<file path="src/rtl/fpga_demo_loader.sv">
// Host-side driver for the tiny processor demo: holds it in reset, shifts in a built-in
// program over a mode-tagged serial link, waits for done, then runs and steps the display.
module fpga_demo_loader #(
  parameter int unsigned CLK_DIV    = 2,
  parameter int unsigned WORD_W     = 8,
  parameter int unsigned PROG_WORDS = 16,
  parameter int unsigned RST_CYC    = 4,
  parameter int unsigned DISP_HOLD  = 8
) (
  input  logic       clk,
  input  logic       rst_n,
  input  logic       drive,
  input  logic       done_in,
  output logic       sclk_out,
  output logic       rst_n_out,
  output logic       mosi_out,
  output logic [1:0] mode_out,
  output logic       display_on,
  output logic       lsB,
  output logic [3:0] addr_in
);

  localparam int unsigned TOTAL_BITS = PROG_WORDS * WORD_W;
  localparam int unsigned CNT_W      = (TOTAL_BITS > 1) ? $clog2(TOTAL_BITS) : 1;
  localparam int unsigned DIV_W      = (CLK_DIV > 1) ? $clog2(CLK_DIV) : 1;
  localparam int unsigned RST_W      = $clog2(RST_CYC + 1);
  localparam int unsigned DISP_W     = (DISP_HOLD > 1) ? $clog2(DISP_HOLD) : 1;

  localparam logic [1:0] MODE_IDLE = 2'b00;
  localparam logic [1:0] MODE_LOAD = 2'b01;
  localparam logic [1:0] MODE_RUN  = 2'b11;

  typedef enum logic [2:0] {
    S_IDLE,
    S_RST_HOLD,
    S_LOAD,
    S_WAIT_DONE,
    S_RUN
  } state_t;

  state_t             state;
  logic [DIV_W-1:0]   div_cnt;
  logic [RST_W-1:0]   rst_cnt;
  logic [CNT_W-1:0]   bit_cnt;
  logic [DISP_W-1:0]  disp_cnt;
  logic               done_meta;
  logic               done_sync;
  logic               sclk_fall_c;

  // Built-in demo program; words beyond the table read as zero.
  function automatic logic [WORD_W-1:0] rom_word(input int unsigned idx);
    logic [7:0] b;
    case (idx)
      0:       b = 8'h3C;
      1:       b = 8'hA5;
      2:       b = 8'h01;
      3:       b = 8'hF0;
      4:       b = 8'h7E;
      5:       b = 8'h81;
      6:       b = 8'h5A;
      7:       b = 8'hC3;
      8:       b = 8'h12;
      9:       b = 8'h34;
      10:      b = 8'h56;
      11:      b = 8'h78;
      12:      b = 8'h9A;
      13:      b = 8'hBC;
      14:      b = 8'hDE;
      15:      b = 8'hFF;
      default: b = 8'h00;
    endcase
    return WORD_W'(b);
  endfunction

  // Word-major, MSB-first bit of the serial program stream.
  function automatic logic stream_bit(input logic [CNT_W-1:0] idx);
    int unsigned       pos;
    logic [WORD_W-1:0] w;
    pos = 32'(idx);
    w   = rom_word(pos / WORD_W) >> (WORD_W - 1 - (pos % WORD_W));
    return w[0];
  endfunction

  assign sclk_fall_c = sclk_out && (div_cnt == DIV_W'(CLK_DIV - 1));

  // done_in comes from the sclk domain; two-flop synchronizer.
  always_ff @(posedge clk or negedge rst_n) begin
    if (!rst_n) begin
      done_meta <= 1'b0;
      done_sync <= 1'b0;
    end else begin
      done_meta <= done_in;
      done_sync <= done_meta;
    end
  end

  always_ff @(posedge clk or negedge rst_n) begin
    if (!rst_n) begin
      state      <= S_IDLE;
      div_cnt    <= '0;
      rst_cnt    <= '0;
      bit_cnt    <= '0;
      disp_cnt   <= '0;
      sclk_out   <= 1'b0;
      rst_n_out  <= 1'b0;
      mosi_out   <= 1'b0;
      mode_out   <= MODE_IDLE;
      display_on <= 1'b0;
      lsB        <= 1'b0;
      addr_in    <= 4'd0;
    end else if (state != S_IDLE && !drive) begin
      state      <= S_IDLE;
      div_cnt    <= '0;
      rst_cnt    <= '0;
      bit_cnt    <= '0;
      disp_cnt   <= '0;
      sclk_out   <= 1'b0;
      rst_n_out  <= 1'b0;
      mosi_out   <= 1'b0;
      mode_out   <= MODE_IDLE;
      display_on <= 1'b0;
      lsB        <= 1'b0;
      addr_in    <= 4'd0;
    end else begin
      // Processor clock runs in every state except IDLE.
      if (state == S_IDLE) begin
        div_cnt  <= '0;
        sclk_out <= 1'b0;
      end else if (div_cnt == DIV_W'(CLK_DIV - 1)) begin
        div_cnt  <= '0;
        sclk_out <= ~sclk_out;
      end else begin
        div_cnt <= div_cnt + 1'b1;
      end

      case (state)
        S_IDLE: begin
          if (drive) state <= S_RST_HOLD;
        end
        S_RST_HOLD: begin
          if (sclk_fall_c) begin
            if (rst_cnt == RST_W'(RST_CYC - 1)) begin
              rst_n_out <= 1'b1;
              mode_out  <= MODE_LOAD;
              bit_cnt   <= '0;
              mosi_out  <= stream_bit('0);
              state     <= S_LOAD;
            end else begin
              rst_cnt <= rst_cnt + 1'b1;
            end
          end
        end
        S_LOAD: begin
          if (sclk_fall_c) begin
            if (bit_cnt == CNT_W'(TOTAL_BITS - 1)) begin
              mosi_out <= 1'b0;
              state    <= S_WAIT_DONE;
            end else begin
              bit_cnt  <= bit_cnt + 1'b1;
              mosi_out <= stream_bit(bit_cnt + 1'b1);
            end
          end
        end
        S_WAIT_DONE: begin
          if (sclk_fall_c && done_sync) begin
            mode_out   <= MODE_RUN;
            display_on <= 1'b1;
            disp_cnt   <= '0;
            lsB        <= 1'b0;
            addr_in    <= 4'd0;
            state      <= S_RUN;
          end
        end
        S_RUN: begin
          // lsB toggles every DISP_HOLD clocks; address advances when lsB wraps.
          if (disp_cnt == DISP_W'(DISP_HOLD - 1)) begin
            disp_cnt <= '0;
            lsB      <= ~lsB;
            if (lsB) addr_in <= addr_in + 4'd1;
          end else begin
            disp_cnt <= disp_cnt + 1'b1;
          end
        end
        default: state <= S_IDLE;
      endcase
    end
  end

endmodule

</file>
<file path="config.mk">
export PLATFORM = ihp-sg13g2
export DESIGN_NAME = fpga_demo_loader
export DESIGN_NICKNAME = d
export VERILOG_FILES = /design/src/rtl/fpga_demo_loader.sv
export SDC_FILE = /design/constraint.sdc
export NUM_CORES = 1
export LEC_CHECK = 0
export BUFFER_PORTS_ARGS = -buffer_cell sg13g2_buf_2
export CORE_UTILIZATION = 60
export CTS_CLUSTER_SIZE = 8
export DETAILED_ROUTE_END_ITERATION = 7
export MAX_ROUTING_LAYER = Metal4
export PLACE_DENSITY = 0.82
export SYNTH_ARGS = -nofsm -noshare
export SYNTH_HDL_FRONTEND = slang
export SYNTH_SLANG_ARGS = --single-unit
</file>
<file path="constraint.sdc">
create_clock -name clk -period 3.17 [get_ports clk]
set_input_delay 0.634 -clock clk [delete_from_list [all_inputs] [get_ports clk]]
set_output_delay 0.634 -clock clk [all_outputs]
set_load 0.1 [all_outputs]
</file>
### Yosys cells after proc, flatten, opt, wreduce, memory -nomap -nowiden

Memories as Yosys holds them, arrays and structs flattened.
Index checks and enable logic that the tools add are counted.

| word-level totals | value |
|---|---|
| bits in registers | 30 |
| ROM bits | 128 |
| input port bits | 4 |
| output and inout port bits | 11 |
| word-level logic and storage cells | 126 |
| memories | 1 |

| operators by class | value |
|---|---|
| add/subtract/negate cells | 6 |
| eq/ne operators | 18 |
| shift-type cells | 1 |
| multiplexer cells | 59 |
| bitwise logic cells | 2 |
| reductions and logical operators | 25 |

Memories:

| name | depth | width | read ports | clocked after Yosys merged registers in | wr ports | line | source |
|---|---|---|---|---|---|---|---|
| (name not given) | 16 | 8 | 1 | 0 | 0 | 53 | `case (idx)` |

Operators by type and width:

| operator | number |
|---|---|
| two-way mux 3 bit | 14 |
| two-way mux 7 bit | 5 |
| two-way mux 8 bit | 4 |
| >> shifter 8 x 32 -> 1 bit | 1 |
| != test 3 bit (second input constant) | 9 |
| two-way mux 1 bit | 21 |
| two-way mux 4 bit | 4 |
| case mux 3 bit (5 select lines) | 1 |
| nonzero test 3 bit | 5 |
| case mux 7 bit (2 select lines) | 1 |
| AND reduction 4 bit | 3 |
| nonzero test 2 bit | 5 |
| == test 3 x 2 -> 1 bit (second input constant) | 3 |
| AND reduction 3 bit | 3 |
| two-way mux 2 bit | 4 |
| case mux 4 bit (2 select lines) | 1 |
| adder 7 x 1 -> 7 bit (second input constant) | 1 |
| == test 7 bit (second input constant) | 1 |
| AND reduction 7 bit | 1 |
| adder 3 x 1 -> 3 bit (second input constant) | 2 |
| == test 3 bit (second input constant) | 2 |
| case mux 3 bit (2 select lines) | 1 |
| AND reduction 5 bit | 1 |
| adder 4 x 1 -> 4 bit (second input constant) | 1 |
| other kinds (11) | 17 |

### Depth between registers and ports, before layout

Gate-level depths: netlist of the first run.
An unclocked memory read counts as a cell.

| depth | value |
|---|---|
| depth after elaboration | 11 |
| depth in mapped cells | 8 |

### Least setup slack after synthesis of the first run

No wires, ideal clock.

| timing | value |
|---|---|
| path type | register to register |
| from | register sclk_out |
| to | register addr_in[3] |
| setup time | 0.125 ns |
| arrival time | 1.309 ns |
| setup slack | 1.736 ns |
| cell stages (with the launch flop) | 7 |
| buffers on the path | 0 |
| period minus slack after synthesis | 1.434 ns |
| path through | dfrbpq_1 and2_2 and3_1 o21ai_1 a221oi_1 nand3_1 a21oi_1 |

| between the ends | value |
|---|---|
| longest elaborated chain between the ends | 4 |

Ends and longest elaborated chain:

| item | line | source |
|---|---|---|
| start, declared | 14 | `output logic sclk_out,` |
| start signal, assigned | 131 | `sclk_out <= ~sclk_out;` |
| logical AND 1 bit | 84 | `assign sclk_fall_c = sclk_out && (div_cnt == DIV_W'(CLK_DIV - 1));` |
| logical AND 1 bit | 165 | `if (sclk_fall_c && done_sync) begin` |
| != test 3 bit (no line) | -- |  |
| AND reduction 4 bit (no line) | -- |  |
| end signal, assigned | 179 | `if (lsB) addr_in <= addr_in + 4'd1;` |
| end, declared | 20 | `output logic [3:0] addr_in` |

No other way between the ends.
A chain may end at the register's enable or synchronous reset.

### Worst setup path in the final report of the first run

| timing | value |
|---|---|
| from | input drive |
| to | register bit_cnt[2] |

| between the ends | value |
|---|---|
| longest elaborated chain between the ends | 4 |
| elaborated cells between the ends (all ways) | 9 |
| those cells by class | 4 x eq/ne; 1 x mux; 4 x reduce/logical |

Ends and longest elaborated chain:

| item | line | source |
|---|---|---|
| start, declared | 12 | `input logic drive,` |
| logical NOT 1 bit (*) | 111 | `end else if (state != S_IDLE && !drive) begin` |
| logical AND 1 bit (*) | 111 |  |
| != test 3 bit (no line) / nonzero test 3 bit (equally long branches) | -- |  |
| AND reduction 5 bit (no line) | -- |  |
| end signal, assigned | 159 | `bit_cnt <= bit_cnt + 1'b1;` |
| end, declared | 44 | `logic [CNT_W-1:0] bit_cnt;` |

Every way passes the cells marked *; elsewhere a longest branch is shown, timed or not.

==> metrics.md, run 1 <==
| Metric | Value |
|---|---|
| Outcome | completed |
| Final hold vios | 0 |
| Detail-routed net length per standard cell | around 21 um |
| CTS tree | built |
| Pins over their fanout limit | 0 |
| Global routing's busiest layer | Metal2 |
| Overall track demand over capacity in global routing | 0.09337 |
| Hold-fix buffer count after cts | 0 |
| Width of the die | ~110 um |
| Via density | between 6 and 7 |
| TAP cells | 0 |
| Sequential Power Share | 0.709 |
| Clock tree buffer depth | 2 |
| Leading cell type in the layout, fill and taps excluded | sg13g2_o21ai_1 |
| Worst-skew pair later-pin latency | about 0.22 ns |
| Global-route wire length before repair | 9079 um |
| Net count, final | 260 |
| Routability-driven placement congestion ratio | approximately 0.57 |
| Final period utilization | 0.4895 |
| Achievable frequency | about 640 MHz |
| Unique cell type count in the Yosys netlist | 31 |
| Most frequent cells in the layout | sg13g2_o21ai_1, sg13g2_dfrbpq_1, sg13g2_nor2_1, sg13g2_a21oi_1, sg13g2_nand2_1 |
| P_leak | 124.2 nW |
| Vias | between 1500 and 2000 |
| Netlist Area Pre-Place | ~0.0033 mm^2 |
| Pin count of the biggest net entering global routing | 9 |
| Number of pins with negative max-slew slack in the final report | 0 |
| Metal3 GRT Util | 0.1055 |
| I/O Buffers | 14 |
| Number of DRC violations after detailed routing | 0 |
| Worst-case headroom to the max-slew limit | 0.8749 |
| Initial core utilization | 0.6258 |
| Number of top-level design ports | 15 |
| Non-filler cells, final | 256 |
| Die Outline Area | 0.01197 mm^2 |
| Sequential-to-total area share from yosys stat | 0.4424 |
| Setup Fix Bufs, Post-CTS | 0 |
| Combinational group share of total power | 0.027 |
| Clock root buffer master | sg13g2_buf_4 |
| Inserted Clock Buffers | 9 |
| Clk network pwr share | 0.264 |
| Largest fanout on the critical path | 7 |
| GRT Metal2 Usage | 0.1703 |
| Area overhead of the layout relative to synthesis | 7.373% |
| Ratio of cells with drive above 1 in the final layout | 0.1133 |
| Psw | 0.0001026 W |
| Data required time of the worst path | 3.27 ns |
| DRT Wirelength | roughly 5300 um |
| Total of max-cap violations | 0 |
| Final Setup Violations | 0 |
| Hold crit path type | reg2reg |
| Die span in y | around 110 um |
| Metal4 Usage GRT | 0 |
| Remaining number of nets flagged by the antenna check after routing | 0 |
| Number of global-route vias before repair | between 1500 and 2000 |
| PD cells | a little over 200 mW/mm^2 |
| Register bit count reported by yosys | 30 |
| RSZ-0062 raised after global routing | false |
| Maximum vdd ir drop | between 1 and 1.5 mV |
| Max H-tree Level | 3 |
| Number of diodes added for antenna fixing | 0 |
| Antenna violations before repair | 0 |
| Initial DRT Pass Iterations | 4 |
| Estimated wirelength of the detail-placed design | roughly 4100 um |
| Worst EP arrival | 1.65 ns |
| Clock sinks | 30 |
| Internal power contribution | roughly 0.00062 W |
| Row count | 19 |
| Element type at the critical path start | input pin |
| Post-synthesis instance total | approximately 230 |
| Critical path start-end classification | in2reg |
| Yosys warning count | 1 |
| Shortest period the worst path allows | 1.552 ns |
| Per-instance average area after synthesis | ~15 um^2 |
| Transition at the pin with the smallest max-transition slack | 0.3136 ns |
| DRC violation total after the first TritonRoute iteration | between 40 and 50 |
| Crit path capture type | flip-flop |
| Clock skew | 0.003971 ns |
| Setup_tns | 0 ns |
| Syn_nets | around 230 |
| Resized cells post-CTS | 0 |
| Clock slew at the register clock pins of the worst setup and hold paths | about 0.030 ns |
| Cells after DPL | 245 |
| Core ar. | approximately 0.0053 mm^2 |
| Fraction of power spent switching nets | 0.1410 |
| GR Overflow Total | 0 |
## Yosys cell counts
cell,instances,area [um^2]
sg13g2_a21o_1,9,114.3
sg13g2_a21oi_1,21,190.5
sg13g2_a221oi_1,3,43.55
sg13g2_a22oi_1,5,54.24
sg13g2_and2_1,5,45.36
sg13g2_and2_2,1,10.89
sg13g2_and3_1,3,38.10
sg13g2_buf_1,4,29.03
sg13g2_buf_2,4,36.29
sg13g2_buf_4,3,43.55
sg13g2_buf_8,1,23.59
sg13g2_dfrbpq_1,30,1470
sg13g2_inv_1,10,54.43
sg13g2_inv_2,1,7.258
sg13g2_mux2_1,1,18.14
sg13g2_nand2_1,21,152.4
sg13g2_nand2b_1,11,99.79
sg13g2_nand3_1,9,81.65
sg13g2_nand3b_1,2,25.40
sg13g2_nand4_1,8,87.09
sg13g2_nor2_1,21,152.4
sg13g2_nor2_2,2,21.77
sg13g2_nor2b_1,2,18.14
sg13g2_nor2b_2,1,12.70
sg13g2_nor3_1,8,72.58
sg13g2_nor3_2,1,16.33
sg13g2_nor4_1,3,32.66
sg13g2_o21ai_1,31,281.2
sg13g2_or2_1,2,18.14
sg13g2_or3_1,1,12.70
sg13g2_xnor2_1,4,58.06
## through the flow
step           area, um^2  total power, W    util  hold WS [ns]  worst slack (ns)
6_report             3567       0.0007275  0.6719        0.1972             1.618
5_1_grt              3567       0.0007522  0.6719        0.2054             1.512
4_1_cts              3567       0.0007327  0.6719        0.1988             1.630
3_5_place_dp         3426       0.0005411  0.6452        0.1904             1.401
3_3_place_gp         3426       0.0005404  0.6452        0.1863             1.448
2_1_floorplan        3322       0.0005320       -        0.1836             1.736
## cells by family (layout without fill, tap and decap cells)
group                     after synthesis  in the layout  synth area share
muxes                                   1              1          0.005462
buffers and inverters                  23             51           0.05844
xor gates and xnor gates                4              4           0.01748
DFF                                    30             30            0.4424
and+or+nand+nor                       101            101            0.2704
AOI/OAI and AO/OA                      69             69            0.2059
## registers in the layout, indices dropped and copies added (netlist names)
register and cells:
div_cnt 1, lsB 1, state 3, mode_out 2, addr_in 4, disp_cnt 3, done_meta 1, sclk_out 1
bit_cnt 7, mosi_out 1, rst_n_out 1, display_on 1, rst_cnt 3, done_sync 1
## layer usage
metal   part of all wire  vias up  wire length [um]
Metal1                 -      879                 -
Metal2              0.51      746              2698
Metal3              0.46       44              2417
Metal4             0.033        0               177
Metal5                 0        -                 0
## path summary, 6_finish.rpt
path                                  from           to  slack [ns]  cells after the start
worst max-delay path                 drive   bit_cnt[2]        1.62                      8
worst min-delay path             done_meta    done_sync        0.20                      0
worst max register to register  bit_cnt[0]     mosi_out        1.77                      8
worst min register to register   done_meta    done_sync        0.20                      0
max in group asynchronous            rst_n  disp_cnt[1]        2.08                      3
min in group asynchronous            rst_n     sclk_out        0.80                      2
## critical path: stages
cell and delay [ns]:
sg13g2_buf_2 0.08, sg13g2_buf_1 0.15, sg13g2_and2_1 0.13, sg13g2_and2_1 0.10, sg13g2_nand2_1 0.10, sg13g2_nor2_1 0.20, sg13g2_a21o_1 0.16, sg13g2_a21o_1 0.09
## layout make-up
cell class	count	area (um^2)
fill	268	1742
clock buffer	9	130.6
multi-input combinational	175	1658
inverter	11	61.69
sequential	30	1470
timing repair buffer	29	235.9
clock inverter	2	10.89
## power groups by stage
stage | Clock [W] | Combinational [W] | Sequential (W)
2_1_floorplan | 0 | 0.00000942 | 0.000523
3_3_place_gp | 0 | 0.0000196 | 0.000521
3_5_place_dp | 0 | 0.0000200 | 0.000521
4_1_cts | 0.000197 | 0.0000200 | 0.000516
5_1_grt | 0.000214 | 0.0000223 | 0.000515
6_report | 0.000192 | 0.0000199 | 0.000516
Note: power is estimated with default switching activity, not from simulation.
==> inputs of run 2 (changes only) <==
--- a/config.mk
+++ b/config.mk
@@ -6,11 +6,11 @@
 export NUM_CORES = 1
 export LEC_CHECK = 0
 export BUFFER_PORTS_ARGS = -buffer_cell sg13g2_buf_2
-export CORE_UTILIZATION = 60
+export CORE_UTILIZATION = 54
 export CTS_CLUSTER_SIZE = 8
 export DETAILED_ROUTE_END_ITERATION = 7
 export MAX_ROUTING_LAYER = Metal4
-export PLACE_DENSITY = 0.82
+export PLACE_DENSITY = 0.77
 export SYNTH_ARGS = -nofsm -noshare
 export SYNTH_HDL_FRONTEND = slang
 export SYNTH_SLANG_ARGS = --single-unit
==> constraint.sdc (replaced) <==
create_clock -name clk -period 1.4 [get_ports clk]
set_input_delay 0.28 -clock clk [delete_from_list [all_inputs] [get_ports clk]]
set_output_delay 0.28 -clock clk [all_outputs]
set_load 0.1 [all_outputs]
==> metrics.md, run 2 (synthesized netlist as in run 1, its figures left out) <==
| Metric | Value |
|---|---|
| Number of diodes added for antenna fixing | 0 (unchanged) |
| Largest fanout on the critical path | 8 (+1) |
| Routability-driven placement congestion ratio | 0.5743 (+1.3%) |
| Fraction of power spent switching nets | 0.1457 (+0.004717) |
| Clock tree buffer depth | 2 (unchanged) |
| Total of max-cap violations | 0 (unchanged) |
| I/O Buffers | 14 (unchanged) |
| Maximum vdd ir drop | 4.284 mV (+190%) |
| Most frequent cells in the layout | sg13g2_o21ai_1, sg13g2_dfrbpq_1, sg13g2_buf_1 |
| Final period utilization | 0.8668 |
| Routed Metal4 length | 197 um (+11%) |
| Leading cell type in the layout, fill and taps excluded | sg13g2_o21ai_1 |
| Final hold vios | 0 (unchanged) |
| Transition at the pin with the smallest max-transition slack | 0.2393 ns (-0.07437 ns) |
| GR Overflow Total | 0 (unchanged) |
| Critical path start-end classification | reg2reg |
| Combinational group share of total power | 0.026 (about the same) |
| Max FFs per register | 7 (unchanged) |
| Pin count of the biggest net entering global routing | 9 (unchanged) |
| Element type at the critical path start | flip-flop |
| TAP cells | 0 (unchanged) |
| DRC violation total after the first TritonRoute iteration | 159 (+230%) |
| Hold-fix buffer count after cts | 0 (unchanged) |
| Max H-tree Level | 3 (unchanged) |
| Clock sinks | 30 (unchanged) |
| Setup_tns | 0 ns (unchanged) |
| RSZ-0062 raised after global routing | false |
| Net count, final | 267 (+2.7%) |
| Number of DRC violations after detailed routing | 0 (unchanged) |
| Hold crit path type | in2reg |
| Internal power contribution | 0.001455 W (+130%) |
| Registers with the most flip-flops | bit_cnt x7, addr_in x4 |
| Sequential Power Share | 0.685 (-0.024) |
| Number of global-route vias before repair | 1590 (-2.8%) |
| DRT Wirelength | 5304 um (+0.23%) |
| Die span in y | 113.4 um (+3.7%) |
| Remaining number of nets flagged by the antenna check after routing | 0 (unchanged) |
| Pwr Total | 0.001703 W (+130%) |
| Crit path capture type | flip-flop |
| Overall track demand over capacity in global routing | 0.08829 (-0.005082) |
| Area overhead of the layout relative to synthesis | 10.05% |
| Hold Path Stages | 1 (+1) |
| Reg2Reg Depth | 7 (-1) |
| Clk network pwr share | 0.289 (+0.025) |
| Worst-case headroom to the max-slew limit | 0.9046 (+0.02966) |
| Utilization of the core after routing | 0.6219 (-0.04999) |
| Worst setup margin | 0.1865 ns (-1.432 ns) |
| P_leak | 154.1 nW (+24%) |
| Initial DRT Pass Iterations | 4 (unchanged) |
| Metal3 wirelength from detailed routing | 2087 um (-14%) |
| Data required time of the worst path | 1.48 ns (-1.79 ns) |
| Number of top-level design ports | 15 (unchanged) |
| Die Outline Area | 0.01287 mm^2 (+7.5%) |
| Psw | 0.0002481 W (+140%) |
| Antenna violations before repair | 0 (unchanged) |
| Achievable frequency | a little over 800 MHz |
| Detail-routed net length per standard cell | 19.79 um (-4.3%) |
| PD cells | 465.9 mW/mm^2 (+130%) |
| Vias | 1693 (+1.4%) |
| Worst-skew pair later-pin latency | 0.22 ns (about the same) |
| Worst EP arrival | 1.30 ns (-0.35 ns) |
| Shortest period the worst path allows | approximately 1.2 ns |
| Final Setup Violations | 0 (unchanged) |
| Core ar. | 0.005879 mm^2 (+11%) |
| Clock skew | 0.004961 ns (+0.0009900 ns) |
| Via density | 6.317 (-3.1%) |
| Setup Fix Bufs, Post-CTS | 0 (unchanged) |
| Width of the die | 113.4 um (+3.7%) |
| CTS tree | built |
| Clock slew at the register clock pins of the worst setup and hold paths | 0.04 ns (about the same) |
| Resized cells post-CTS | 0 (unchanged) |
| Inserted Clock Buffers | 9 (unchanged) |
| Initial core utilization | 0.5651 (-0.06065) |
| Metal2 Routed Length | 3018 um (+12%) |
| Ratio of cells with drive above 1 in the final layout | 0.1119 (-0.001341) |
| Pins over their fanout limit | 0 (unchanged) |
| Row count | 20 (+1) |
| Number of pins with negative max-slew slack in the final report | 0 (unchanged) |
| Estimated wirelength of the detail-placed design | 4128 um (+1.7%) |
| Register with the most flip-flops | bit_cnt |
| Outcome | completed |
| Global-route wire length before repair | 9144 um (+0.72%) |
| Clock root buffer master | sg13g2_buf_4 |
| Worst slack at placement | 0.1648 ns (-1.236 ns) |
## run 2: cell count changes in the layout (fill, tap and decap cells not counted), sizes merged
| cell | delta |
|---|---|
| buf | +12 |
## run 2: routing by layer
| layer | global-route usage | share of wire | vias to the layer above |
|---|---|---|---|
| Metal5 | - | 0 | - |
| Metal4 | 0 | 0.037 | 0 |
| Metal3 | 0.08598 | 0.39 | 40 |
| Metal2 | 0.1796 | 0.57 | 752 |
| Metal1 | - | - | 901 |
## run 2: cell type report
type | count | area, um^2
Sequential cell | 30 | 1471
Clock buffer | 14 | 166.9
Clock inverter | 2 | 10.89
Multi-Input combinational cell | 175 | 1658
Fill cell | 315 | 2223
Timing Repair Buffer | 36 | 286.7
Inverter | 11 | 61.69
## run 2: power by group through the flow
stage	sequential, W	combinational (W)	clock (W)
5_1_grt	0.00117	0.0000496	0.000549
3_5_place_dp	0.00118	0.0000445	0
2_1_floorplan	0.00118	0.0000213	0
4_1_cts	0.00117	0.0000448	0.000504
3_3_place_gp	0.00118	0.0000448	0
6_report	0.00117	0.0000442	0.000492
## run 2: stage by stage
stage | hold slack [ns] | instances | instance area (um^2)
floorplan | 0.1836 | 228 | 3324
global placement | 0.1852 | 252 | 3478
detailed placement | 0.1842 | 252 | 3478
CTS | 0.1399 | 268 | 3656
global route | 0.1219 | 268 | 3656
finish | 0.1488 | 268 | 3656
## run 2: final timing paths
path / from / to / slack (ns)
worst min-delay path: done_in / done_meta / 0.15
worst max-delay path: state[1] / bit_cnt[1] / 0.19
min in group asynchronous: rst_n / disp_cnt[2] / 0.30
max in group asynchronous: rst_n / bit_cnt[4] / 0.80
worst max register to register: state[1] / bit_cnt[1] / 0.19
worst min register to register: done_meta / done_sync / 0.19
## run 2: worst max-delay path, stage by stage, from the launching register on
cell	delay (ns)
sg13g2_dfrbpq_1	0.27
sg13g2_buf_1	0.17
sg13g2_nand2_1	0.09
sg13g2_nor4_1	0.17
sg13g2_nand2b_1	0.15
sg13g2_nor2_1	0.11
sg13g2_o21ai_1	0.08
sg13g2_o21ai_1	0.05
